===== config.mk =====
export PLATFORM = ihp-sg13g2
export DESIGN_NAME = button_pulse_generator
export DESIGN_NICKNAME = d
export VERILOG_FILES = /design/src/rtl/btn_pkg.sv /design/src/rtl/btn_synchronizer.sv /design/src/rtl/button_pulse_generator.sv
export SDC_FILE = /design/constraint.sdc
export NUM_CORES = 1
export LEC_CHECK = 0
export BUFFER_PORTS_ARGS = -buffer_cell sg13g2_buf_2
export CAP_MARGIN = 40
export CORE_MARGIN = 20
export CORE_UTILIZATION = 64
export DETAILED_ROUTE_END_ITERATION = 6
export PLACE_DENSITY_LB_ADDON = 0.15
export SYNTH_ARGS = -nofsm -noshare
export SYNTH_HDL_FRONTEND = slang
export SYNTH_SLANG_ARGS = --single-unit

===== constraint.sdc =====
create_clock -name clk -period 3.3 [get_ports clk]
set_clock_uncertainty 0.1 [all_clocks]
set_input_delay 0.495 -clock clk [delete_from_list [all_inputs] [get_ports clk]]
set_output_delay 0.495 -clock clk [all_outputs]
set_load 0.03 [all_outputs]

===== src/rtl/btn_pkg.sv =====
// Shared types and helpers for the push-button front end.
// The optional auto-repeat feature is selected by the BTN_AUTO_REPEAT_EN macro.
package btn_pkg;

  typedef enum logic [1:0] {
    IDLE,
    PRESS_WAIT,
    PRESSED,
    RELEASE_WAIT
  } btn_state_t;

  // Counter width large enough to hold the largest terminal count minus one.
  function automatic int cnt_width(input int a, input int b, input int c);
    int m;
    m = a;
    if (b > m) m = b;
    if (c > m) m = c;
    return $clog2(m);
  endfunction

endpackage


===== src/rtl/btn_synchronizer.sv =====
// Multi-flop synchronizer for a single asynchronous input.
// Flops reset to RESET_VAL so the output starts at a known idle level.
module btn_synchronizer #(
  parameter int   STAGES    = 2,
  parameter logic RESET_VAL = 1'b0
) (
  input  logic clk,
  input  logic rst_n,
  input  logic d,
  output logic q
);

  logic [STAGES-1:0] sync;

  // Shift the raw input through the synchronizer chain.
  always_ff @(posedge clk or negedge rst_n) begin
    if (!rst_n) begin
      sync <= {STAGES{RESET_VAL}};
    end else begin
      sync <= {sync[STAGES-2:0], d};
    end
  end

  assign q = sync[STAGES-1];

endmodule


===== src/rtl/button_pulse_generator.sv =====
// Debounces a raw push button into a clean level and a one-cycle pulse per press.
// Define BTN_AUTO_REPEAT_EN to add timed auto-repeat pulses while the button is held.
module button_pulse_generator
  import btn_pkg::*;
#(
  parameter int SYNC_STAGES     = 2,
  parameter int DEBOUNCE_CYCLES = 1000000,
  parameter int BTN_ACTIVE_LOW  = 0,
  parameter int REPEAT_DELAY    = 50000000,
  parameter int REPEAT_PERIOD   = 20000000
) (
  input  logic clk,
  input  logic rst_n,
  input  logic btn_in,
  output logic btn_level,
  output logic pulse
);

  localparam int   CNT_W        = cnt_width(DEBOUNCE_CYCLES, REPEAT_DELAY, REPEAT_PERIOD);
  localparam logic RELEASED_RAW = (BTN_ACTIVE_LOW != 0);
  localparam logic [CNT_W-1:0] DB_LAST = CNT_W'(DEBOUNCE_CYCLES - 1);
`ifdef BTN_AUTO_REPEAT_EN
  localparam logic [CNT_W-1:0] RPT_DLY_LAST = CNT_W'(REPEAT_DELAY - 1);
  localparam logic [CNT_W-1:0] RPT_PER_LAST = CNT_W'(REPEAT_PERIOD - 1);
`endif

  logic             btn_sync;
  logic             btn_s;
  btn_state_t       state;
  logic [CNT_W-1:0] cnt;
`ifdef BTN_AUTO_REPEAT_EN
  logic             rpt_armed;
`endif

  btn_synchronizer #(
    .STAGES   (SYNC_STAGES),
    .RESET_VAL(RELEASED_RAW)
  ) u_sync (
    .clk  (clk),
    .rst_n(rst_n),
    .d    (btn_in),
    .q    (btn_sync)
  );

  // Normalize polarity so 1 always means pressed.
  assign btn_s = btn_sync ^ RELEASED_RAW;

  // Debounce FSM with stability counter; level and pulse are registered.
  always_ff @(posedge clk or negedge rst_n) begin
    if (!rst_n) begin
      state     <= IDLE;
      cnt       <= '0;
      btn_level <= 1'b0;
      pulse     <= 1'b0;
`ifdef BTN_AUTO_REPEAT_EN
      rpt_armed <= 1'b0;
`endif
    end else begin
      pulse <= 1'b0;
      case (state)
        IDLE: begin
          btn_level <= 1'b0;
          cnt       <= '0;
          if (btn_s) state <= PRESS_WAIT;
        end
        PRESS_WAIT: begin
          if (!btn_s) begin
            state <= IDLE;
            cnt   <= '0;
          end else if (cnt == DB_LAST) begin
            state     <= PRESSED;
            cnt       <= '0;
            pulse     <= 1'b1;
            btn_level <= 1'b1;
`ifdef BTN_AUTO_REPEAT_EN
            rpt_armed <= 1'b0;
`endif
          end else begin
            cnt <= cnt + CNT_W'(1);
          end
        end
        PRESSED: begin
          btn_level <= 1'b1;
          if (!btn_s) begin
            state <= RELEASE_WAIT;
            cnt   <= '0;
          end else begin
`ifdef BTN_AUTO_REPEAT_EN
            // Hold timer: first repeat after the delay, then every period.
            if (!rpt_armed && cnt == RPT_DLY_LAST) begin
              pulse     <= 1'b1;
              cnt       <= '0;
              rpt_armed <= 1'b1;
            end else if (rpt_armed && cnt == RPT_PER_LAST) begin
              pulse <= 1'b1;
              cnt   <= '0;
            end else begin
              cnt <= cnt + CNT_W'(1);
            end
`else
            cnt <= '0;
`endif
          end
        end
        RELEASE_WAIT: begin
          btn_level <= 1'b1;
          if (btn_s) begin
            state <= PRESSED;
            cnt   <= '0;
`ifdef BTN_AUTO_REPEAT_EN
            rpt_armed <= 1'b0;
`endif
          end else if (cnt == DB_LAST) begin
            state     <= IDLE;
            cnt       <= '0;
            btn_level <= 1'b0;
          end else begin
            cnt <= cnt + CNT_W'(1);
          end
        end
        default: begin
          state <= IDLE;
          cnt   <= '0;
        end
      endcase
    end
  end

endmodule


### Word-level counts from Yosys, hierarchy flattened

Cells that the tools add are included.

| word-level totals | value |
|---|---|
| RAM bits | 0 |
| flip-flop bits (word level) | 32 |
| memories kept | 0 |
| memory bits (read-only) | 0 |
| bits in latches | 0 |
| word-level logic and storage cells | 39 |

| operators by class | value |
|---|---|
| reductions and logical operators | 4 |
| $add $sub $neg | 1 |
| div/mod/pow operators | 0 |
| equal/unequal tests | 10 |
| $mul | 0 |
| muxes and demuxes | 19 |
| shifts and indexed selects | 0 |
| bitwise gates (word level) | 0 |
| order comparisons | 0 |

Operator list:

| kind | count |
|---|---|
| two-way mux 26 bit | 3 |
| one-hot mux 26 bit (3 select lines) | 1 |
| adder 26 x 1 -> 26 bit (second input constant) | 1 |
| equality test 26 x 20 -> 1 bit (second input constant) | 1 |
| two-way mux 2 bit | 6 |
| one-hot mux 2 bit (4 select lines) | 1 |
| two-way mux 1 bit | 7 |
| equality test 2 bit (second input constant) | 2 |
| inequality test 2 x 1 -> 1 bit (second input constant) | 2 |
| inequality test 2 bit (second input constant) | 2 |
| one-hot mux 1 bit (4 select lines) | 1 |
| AND reduction 4 bit | 1 |
| inequality test 3 x 2 -> 1 bit (second input constant) | 1 |
| inequality test 3 bit (second input constant) | 1 |
| equality test 2 x 1 -> 1 bit (second input constant) | 1 |
| zero test 2 bit | 1 |
| AND reduction 2 bit | 1 |
| OR reduction 2 bit | 1 |

### Logic depth before layout (Yosys ltp)

Gate-level depths: netlist of the first run.

| logic depth | value |
|---|---|
| word-level depth | 4 |
| mapped depth | 6 |
| mapped depth without buffers | 5 |

### Hierarchy

A second synthesis of the first run with hierarchy kept.

| second synthesis, totals | value |
|---|---|
| cells, all modules | 148 |
| area, all modules | 2,750.6 µm² |

By module, submodules not included:

| module | cells an instance | area each (µm²) | instances | seq. area each (µm²) |
|---|---|---|---|---|
| button_pulse_generator | 146 | 2,652.6 | 1 | 1,469.7 |
| btn_synchronizer | 2 | 98.0 | 1 | 98.0 |

### Least setup slack after synthesis of the first run

OpenSTA, ideal clock, no wires.

| timing | value |
|---|---|
| path kind | flip-flop to flip-flop |
| from | register cnt[0] |
| to | register state[1] |
| required time | 3.082 ns |
| setup time | 0.118 ns |
| slack | 2.027 ns |
| arrival time | 1.055 ns |
| stages on the path, launching flop included | 7 |
| cells stage by stage | dfrbpq_1 > nand4_1 > buf_2 > nor3_2 > nand4_1 > or2_1 > mux2_1 |

| between the ends | value |
|---|---|
| cells in the longest elaborated chain, start to end | 3 |
| elaborated cells between the ends (all ways) | 4 |

RTL lines:

| item | RTL line | text |
|---|---|---|
| from (decl) | button_pulse_generator.sv:30 | `logic [CNT_W-1:0] cnt;` |
| from (signal assigned) | button_pulse_generator.sv:79 | `cnt <= cnt + CNT_W'(1);` |
| from (signal assigned) | button_pulse_generator.sv:118 | `cnt <= cnt + CNT_W'(1);` |
| equality test 26 x 20 -> 1 bit (*) | button_pulse_generator.sv:70, button_pulse_generator.sv:113 |  |
| inequality test 3 bit (no line) / inequality test 3 x 2 -> 1 bit (equally long branches) | - |  |
| AND reduction 4 bit (no line) (*) | - |  |
| to (signal assigned) | button_pulse_generator.sv:68 | `state <= IDLE;` |
| to (signal assigned) | button_pulse_generator.sv:71 | `state <= PRESSED;` |
| to (signal assigned) | button_pulse_generator.sv:114 | `state <= IDLE;` |
| to (decl) | button_pulse_generator.sv:29 | `btn_state_t state;` |

Mark *: on every way between the ends. The rest lies on a longest branch, timed or not.
A chain may end at the register's enable or synchronous reset.

### Final worst setup path of the first run

| timing | value |
|---|---|
| from | register cnt[0] |
| to | register cnt[24] |

| between the ends | value |
|---|---|
| cells in the longest elaborated chain, start to end | 4 |
| elaborated cells between the ends (all ways) | 6 |

RTL lines:

| item | RTL line | text |
|---|---|---|
| adder 26 x 1 -> 26 bit / equality test 26 x 20 -> 1 bit (equally long branches) | - |  |
| two-way mux 26 bit (*) | button_pulse_generator.sv:70, button_pulse_generator.sv:113 |  |
| two-way mux 26 bit, on equally long branches | button_pulse_generator.sv:67, button_pulse_generator.sv:107 |  |
| one-hot mux 26 bit (3 select lines) (*) | button_pulse_generator.sv:60 | `case (state)` |

Marks and branches as above.

==> reports/metrics.cfg, run 1 <==
[outcome]
status = complete, no violations

[worst_hold_path]
hold_path.class = register to register
min_from = u_sync.sync[0]$_DFF_PN0_
min_to = u_sync.sync[1]$_DFF_PN0_
whs_path_depth = 0

[sta]
max-slew-margin-rel = 0.8243
slew_violations = 0
max_freq_mhz = 600.2
tns_ns = 0
worstMarginPinSlew_ns = 0.4406
hold_violations = 0
min_period_ns = 1.666
drv_fanout = 0
setup_ws_ns = 1.634
period_share = 0.5049
rsz0062_at_grt = false
setup_viol = 0

[clock_tree]
tritoncts = done
cts_sinks = 32
clock_path_buffers = 2
root_buffer = buf_2
clk_latency_ns = 0.24
cts_setup_buffers = 0
ctsHoldBuffers = 0
htree_levels = 3
path_clk_slew_ns = 0.05
numCtsBuffers = 9
post_cts_resized = 0

[yosys]
yosys.area.top_type = dfrbpq_1
yosys_warnings = 1
synthesis.instances = 146
synthFlopType = dfrbpq_1
synthesis.nets = 149
synth_area_um2 = 2720
synthTopCellsByArea = dfrbpq_1, xor2_1, nor2_1
syn_avg_cell_area_um2 = 18.63
synth_top_cell_area_share = 0.5764
ys_seq_area_frac = 0.5764
ys_ff_latch = 32
synth_simple_gate_area_frac = 0.2522
synth_comb_area_leader = simple AND/OR/NAND/NOR gates
synth_xor_area_frac = 0.1227
synth-compound-area-share = 0.02135
synth_mux_area_frac = 0.006671
netlist-cell-type-count = 26

[setup_path]
crit_arrival_ns = 1.68
ff2ff_setup_slack_ns = 1.63
r2r_end = cnt[24]$_DFF_PN0_
path_max_fanout = 8
rr_startpoint = cnt[0]$_DFF_PN0_
crit_path_start_kind = register
critical_path_class = register to register
ff2ff_path_depth = 5
cp.required_ns = 3.31
setup.worst_path.end_class = register

[grt]
track_usage = 0.05163
antenna_found_initial = 0
grt_pass1_vias = 1082
grt_start_max_net_pins = 9
gr-total-overflow = 0
grt_pass1_wl_um = 6091

[place]
pre_cts_ws_ns = 1.660
dp_hpwl_um = 2553
numPortBuffers = 4
gp_congestion = 0.4679

[power_and_ir_drop]
p_sw_uw = 89.91
p_clk_frac = 0.198
p_per_area_nw_per_um2 = 233.9
cell_internal_pwr_uw = 580.1
p_seq_frac = 0.784
irDropWorstVdd_uv = 1734
total_power_uw = 670.0
pwr-share-comb = 0.018
p_leak_nw = 78.55
switching_share = 0.1342

[finish]
fillCellCount = 168
multi_input_area_um2 = 1096
antenna_cells = 0
drive_gt1_frac = 0.09816
seqCellArea_um2 = 1568
syn_to_final_growth_pct = 5.337
final_nets = 168
final_util = 0.7310

[die]
ioPinCount = 5
core-area_um2 = 3919
die_w_um = 105.2
fp.dieH_um = 105.2
die_area_um2 = 11060
placementRows = 16
initial_utilization = 0.6940
nWellTaps = 0

[drt]
vias = 1047
wirelength_metal2_um = 1764
drt-initial-drc-count = 69
detail_route.vias_per_cell = 6.423
top_layer = Metal4
wl_per_cell_um = 21.48
ant_nets = 0
wirelength_um = 3501
wl_metal3_um = 1578
first_pass_iters = 4
drc_errors = 0
wl_metal4_um = 158

[run]
drv_cap = 0

[routing by layer]
layer | vias up | global-route usage
Metal3 | 39 | 0.08267
Metal1 | 555 | -
Metal2 | 453 | 0.1288
Metal4 | 0 | 0.001351
Metal5 | - | 0
[kinds of logic (layout without fill, tap and decap cells)]
family          after synthesis  after routing
xor+xnor                     23             23
buf+inv                       9             26
compound gates                6              6
mux                           1              1
simple gates                 75             75
flops                        32             32
[synth_stat cells (2+ instances only)]
library cell and n:
nand3_1 9, nor2b_1 2, buf_1 2, or2_1 2
nor2_1 25, xor2_1 13, nand2_1 8, nand4_1 12
nor3_1 2, nand2b_1 2, inv_1 6, and2_1 2
o21ai_1 2, xnor2_1 10, dfrbpq_1 32, a21oi_1 3
nor4_1 5
[state kept, by name, summed over array words and instances, names as in the netlist]
register / flops
u_sync.sync: 2
btn_level: 1
state: 2
cnt: 26
pulse: 1
[worst max-delay path, cell delays in order, from the launching register on]
cell	delay [ns]
dfrbpq_1	0.23
nand4_1	0.41
nor4_2	0.40
nand4_1	0.22
xor2_1	0.13
nor2_1	0.06
[power by group through the flow]
stage | sequential (mW) | combinational [mW] | clock (mW)
floorplan | 0.533 | 0.00412 | 0
finish | 0.525 | 0.0118 | 0.133
detailed placement | 0.533 | 0.0122 | 0
global route | 0.524 | 0.0134 | 0.153
global placement | 0.533 | 0.0118 | 0
CTS | 0.525 | 0.0122 | 0.136
[metrics by stage]
step	instances	hold slack, ns	instance area (µm²)
floorplan	146	0.08358	2720
global placement	154	0.08895	2783
detailed placement	154	0.09128	2783
CTS	163	0.1049	2865
global route	163	0.1106	2865
finish	163	0.1024	2865
[how the worst max path moves through the flow]
| stage | start | end |
|---|---|---|
| after floorplan | cnt[0]$_DFF_PN0_ | state[1]$_DFFE_PN0P_ |
| after global placement | cnt[0]$_DFF_PN0_ | state[1]$_DFFE_PN0P_ |
| after detailed placement | cnt[0]$_DFF_PN0_ | state[1]$_DFFE_PN0P_ |
| after CTS | cnt[0]$_DFF_PN0_ | cnt[24]$_DFF_PN0_ |
| after global routing | cnt[0]$_DFF_PN0_ | cnt[24]$_DFF_PN0_ |
| final | cnt[0]$_DFF_PN0_ | cnt[24]$_DFF_PN0_ |
[cells in the final DEF, fill, tap and decap left out]
master,n
nor4_1,5
nor2b_1,2
nor3_1,2
or2_1,2
dfrbpq_1,32
inv_1,6
nand4_1,12
xnor2_1,10
xor2_1,13
or3_1,1
and2_1,2
nor2_1,25
nand3b_1,1
mux2_1,1
nand3_1,9
a21oi_1,3
nor3_2,1
nand2b_1,2
buf_1,7
a21o_1,1
buf_2,13
nand2_1,8
or4_1,1
nor4_2,1
o21ai_1,2
nand2_2,1
[layout make-up]
type | instances | area share
Sequential cell | 32 | 0.5472
Inverter | 6 | 0.01140
Clock buffer | 9 | 0.02850
Timing Repair Buffer | 11 | 0.03040
Multi-Input combinational cell | 105 | 0.3825
Note: power is estimated with default switching activity, not from simulation.
==> run 2, diff against run 1 <==
- CORE_UTILIZATION: 64 -> 59
- clock period: 3.3 -> 1.7 ns (I/O delays scaled with it)
==> reports/metrics.cfg, run 2 (same netlist as run 1, synthesis figures left out) <==
[finish]
antenna_cells = 0
stdcell_count = 166
final_cell_mix = dfrbpq_1, nor2_1, xor2_1, buf_2, nand4_1
drive_gt1_frac = 0.09639
reg.largest.list = cnt: 26 flops, state: 2 flops, u_sync.sync: 2 flops
final_common_cell = dfrbpq_1
syn_to_final_growth_pct = 6.471
final_nets = 171
fillCellCount = 198
largest_reg_flops = 26
top_register = cnt

[die]
initial_utilization = 0.6254
placementRows = 17
nWellTaps = 0
ioPinCount = 5
core-area_um2 = 4349
fp.dieH_um = 107.9
die_area_um2 = 11640
die_w_um = 107.9

[grt]
gr-total-overflow = 0
grt_pass1_vias = 1094
track_usage = 0.05321
grt_start_max_net_pins = 9
grt_pass1_wl_um = 6451
antenna_found_initial = 0

[setup_path]
crit_path_start_kind = register
crit_arrival_ns = 1.45
setup.worst_path.end_class = register
cp.required_ns = 1.71
path_max_fanout = 7
critical_path_class = register to register

[power_and_ir_drop]
irDropWorstVdd_uv = 3452
p_per_area_nw_per_um2 = 451.4
p_leak_nw = 104.5

[sta]
setup_viol = 0
drv_fanout = 0
max-slew-margin-rel = 0.8656
slew_violations = 0
rsz0062_at_grt = false
tns_ns = 0
worst_hold_slack_ns = 0.1180
hold_violations = 0
worstMarginPinSlew_ns = 0.3369
max_freq_mhz = 691.6
setup_ws_ns = 0.2541
min_period_ns = 1.446
period_share = 0.8505

[place]
dpl.cell_count = 156
dp_hpwl_um = 2729
pre_cts_ws_ns = 0.2897
numPortBuffers = 4
gp_congestion = 0.4677

[clock_tree]
htree_levels = 3
cts_sinks = 32
numCtsBuffers = 9
tritoncts = done
root_buffer = buf_2
clk_latency_ns = 0.23
path_clk_slew_ns = 0.06
clock_path_buffers = 2

[outcome]
status = complete, no violations

[drt]
wirelength_metal2_um = 2047
wl_per_cell_um = 22.96
vias = 1048
wirelength_um = 3811
drc_errors = 0
detail_route.vias_per_cell = 6.313
ant_nets = 0
top_layer = Metal5
drt-initial-drc-count = 40
wl_metal4_um = 90
wl_metal3_um = 1665
first_pass_iters = 4

[worst_hold_path]
hold_path.class = register to register

[run]
drv_cap = 0

==> run 2: worst max-delay path, cell delays in order (launching register included) <==
cell	delay (ns)
dfrbpq_1	0.25
nand4_1	0.25
nor4_2	0.35
nand2_2	0.14
or3_1	0.17
a21oi_1	0.07
==> run 2: path summary, 6_finish.rpt <==
path | endpoint | cells after the start | startpoint | slack, ns
max | cnt[25]$_DFF_PN0_ | 5 | cnt[6]$_DFF_PN0_ | 0.25
min | u_sync.sync[1]$_DFF_PN0_ | 0 | u_sync.sync[0]$_DFF_PN0_ | 0.12
max reg2reg | cnt[25]$_DFF_PN0_ | 5 | cnt[6]$_DFF_PN0_ | 0.25
min reg2reg | u_sync.sync[1]$_DFF_PN0_ | 0 | u_sync.sync[0]$_DFF_PN0_ | 0.12
max in group asynchronous | cnt[8]$_DFF_PN0_ | 2 | rst_n | 1.04
min in group asynchronous | cnt[11]$_DFF_PN0_ | 1 | rst_n | 0.16
==> run 2: what timing repair did <==
| action | in CTS | in global routing |
|---|---|---|
| hold buffers | 1 | 0 |
| setup buffers | 0 | 0 |
| resized for setup | 0 | 0 |
| endpoints found under the hold margin | 1 | 0 |
==> run 2: area by class of cell <==
| type | count | area [µm²] | area share |
|---|---|---|---|
| inverter | 6 | 32.66 | 0.01128 |
| timing repair buffer | 14 | 117.9 | 0.04073 |
| sequential | 32 | 1568 | 0.5414 |
| multi-input combinational | 105 | 1096 | 0.3784 |
| clock buffer | 9 | 81.65 | 0.02820 |
==> run 2: per-stage QoR <==
step           power [mW]    util  instance area, µm²
2_1_floorplan       1.042       -                2720
3_3_place_gp        1.057  0.6433                2798
3_5_place_dp        1.058  0.6433                2798
4_1_cts             1.314  0.6658                2896
5_1_grt             1.345  0.6658                2896
6_report            1.307  0.6658                2896
==> run 2: per-layer routing <==
metal   global-route usage  vias up
Metal1                   -      560
Metal2              0.1292      468
Metal3             0.08841       18
Metal4                   0        2
Metal5                   0        -
==> run 2: power by group <==
group,internal [mW],switching [mW]
clock network,0.104,0.159
logic,0.00706,0.0180
registers,1.02,0.00323
total,1.13,0.181
==> run 3, diff against run 2 <==
- CORE_MARGIN: 20 -> unset
- CORE_UTILIZATION: 59 -> 64
- GPL_TIMING_DRIVEN: unset -> 0
- clock period: 1.7 -> 1.8 ns (I/O delays scaled with it)
==> reports/metrics.cfg, run 3 (same netlist as run 1, synthesis figures left out) <==
[outcome]
status = complete, no violations

[die]
fp.dieH_um = 100.2
initial_utilization = 0.6940
die_area_um2 = 10040
core-area_um2 = 3919
die_w_um = 100.2
placementRows = 16
ioPinCount = 5
nWellTaps = 0

[finish]
top_register = cnt
stdcell_count = 167
drive_gt1_frac = 0.1018
final_cell_mix = dfrbpq_1, nor2_1, buf_2, xor2_1, nand4_1
stdcell_area_um2 = 2905
reg.largest.list = cnt: 26 flops, state: 2 flops, u_sync.sync: 2 flops
final_common_cell = dfrbpq_1
antenna_cells = 0
syn_to_final_growth_pct = 6.804
largest_reg_flops = 26
final_nets = 172

[place]
dpl.cell_count = 157
numPortBuffers = 4
gp_congestion = 0.4548
dp_hpwl_um = 2737
place_area_um2 = 2807

[clock_tree]
htree_levels = 3
tritoncts = done
clk_latency_ns = 0.25
path_clk_slew_ns = 0.05
root_buffer = buf_2
cts_setup_buffers = 0
clock_path_buffers = 2
numCtsBuffers = 9
cts_sinks = 32
post_cts_resized = 0
ctsHoldBuffers = 0

[grt]
grt_pass1_vias = 1143
antenna_found_initial = 0
track_usage = 0.06372
gr-total-overflow = 0
grt_pass1_wl_um = 6537
grt_start_max_net_pins = 9

[run]
drv_cap = 0

[drt]
detail_route.vias_per_cell = 6.419
drt-initial-drc-count = 90
ant_nets = 0
wirelength_um = 3870
wl_per_cell_um = 23.17
wirelength_metal2_um = 2069
vias = 1072
wl_metal3_um = 1660
first_pass_iters = 4
drc_errors = 0
wl_metal4_um = 141

[sta]
rsz0062_at_grt = false
tns_ns = 0
max_freq_mhz = 668.5
worst_hold_slack_ns = 0.1003
period_share = 0.8310
min_period_ns = 1.496
slew_violations = 0
hold_violations = 0
setup_viol = 0
worstMarginPinSlew_ns = 0.4253
max-slew-margin-rel = 0.8304
drv_fanout = 0

[setup_path]
critical_path_class = register to register
slowest_stage = nand4_1
crit_path_start_kind = register
setup.worst_path.end_class = register
cpPeakStageDelay_ns = 0.31
cp_cell_sequence = or4_1, nor4_1, nand4_1, or2_1, mux2_1
cp_top_family = simple AND/OR/NAND/NOR gates
path_max_fanout = 5
crit_buf_inv = 0
cp.required_ns = 1.83
crit_arrival_ns = 1.52

[power_and_ir_drop]
p_per_area_nw_per_um2 = 426.3
total_power_mw = 1.238
irDropWorstVdd_uv = 2291
p_leak_nw = 76.96

[worst_hold_path]
hold_path.class = register to register

## run 3: cell count changes in the layout (fill, tap and decap cells not counted), sizes merged
cell and change:
buf +1
## run 3: final timing paths
kind                                               start                        to  slack, ns  cells past startpoint
min in group asynchronous                          rst_n           pulse$_DFF_PN0_       0.25                      2
worst max register to register         cnt[10]$_DFF_PN0_      state[1]$_DFFE_PN0P_       0.30                      5
worst min register to register  u_sync.sync[0]$_DFF_PN0_  u_sync.sync[1]$_DFF_PN0_       0.10                      0
worst min-delay path            u_sync.sync[0]$_DFF_PN0_  u_sync.sync[1]$_DFF_PN0_       0.10                      0
worst max-delay path                   cnt[10]$_DFF_PN0_      state[1]$_DFFE_PN0P_       0.30                      5
max in group asynchronous                          rst_n         cnt[13]$_DFF_PN0_       1.04                      3
## run 3: cell type report
cell class,count,area [µm²]
flip-flops and latches,32,1568
multi-input cells,105,1096
fillers,167,1014
repair buffers,12,103.4
clock buffers,9,81.65
inverters,6,32.66
plain buffers,3,23.59
## run 3: per-stage QoR
step / setup WS, ns / util
detailed placement: 0.3126 / 0.7162
global placement: 0.3652 / 0.7032
global route: 0.1852 / 0.7412
floorplan: 0.5271 / -
finish: 0.3042 / 0.7412
CTS: 0.2831 / 0.7370
## run 3: layer usage
metal,GRT usage,share of wire,vias up
Metal4,0.001991,0.036,0
Metal3,0.09420,0.43,25
Metal5,0,0,-
Metal2,0.1682,0.53,480
Metal1,-,-,567
## run 3: power by group
group | switching, mW | internal [mW]
combinational | 0.0175 | 0.00758
sequential | 0.00313 | 0.960
clock | 0.153 | 0.0976
## run 3: worst register-to-register path: cells and delay by family, from the launching register on
| kind | cells | stage delay [ns] |
|---|---|---|
| mux | 1 | 0.15 |
| flops | 1 | 0.22 |
| simple gates | 4 | 0.91 |
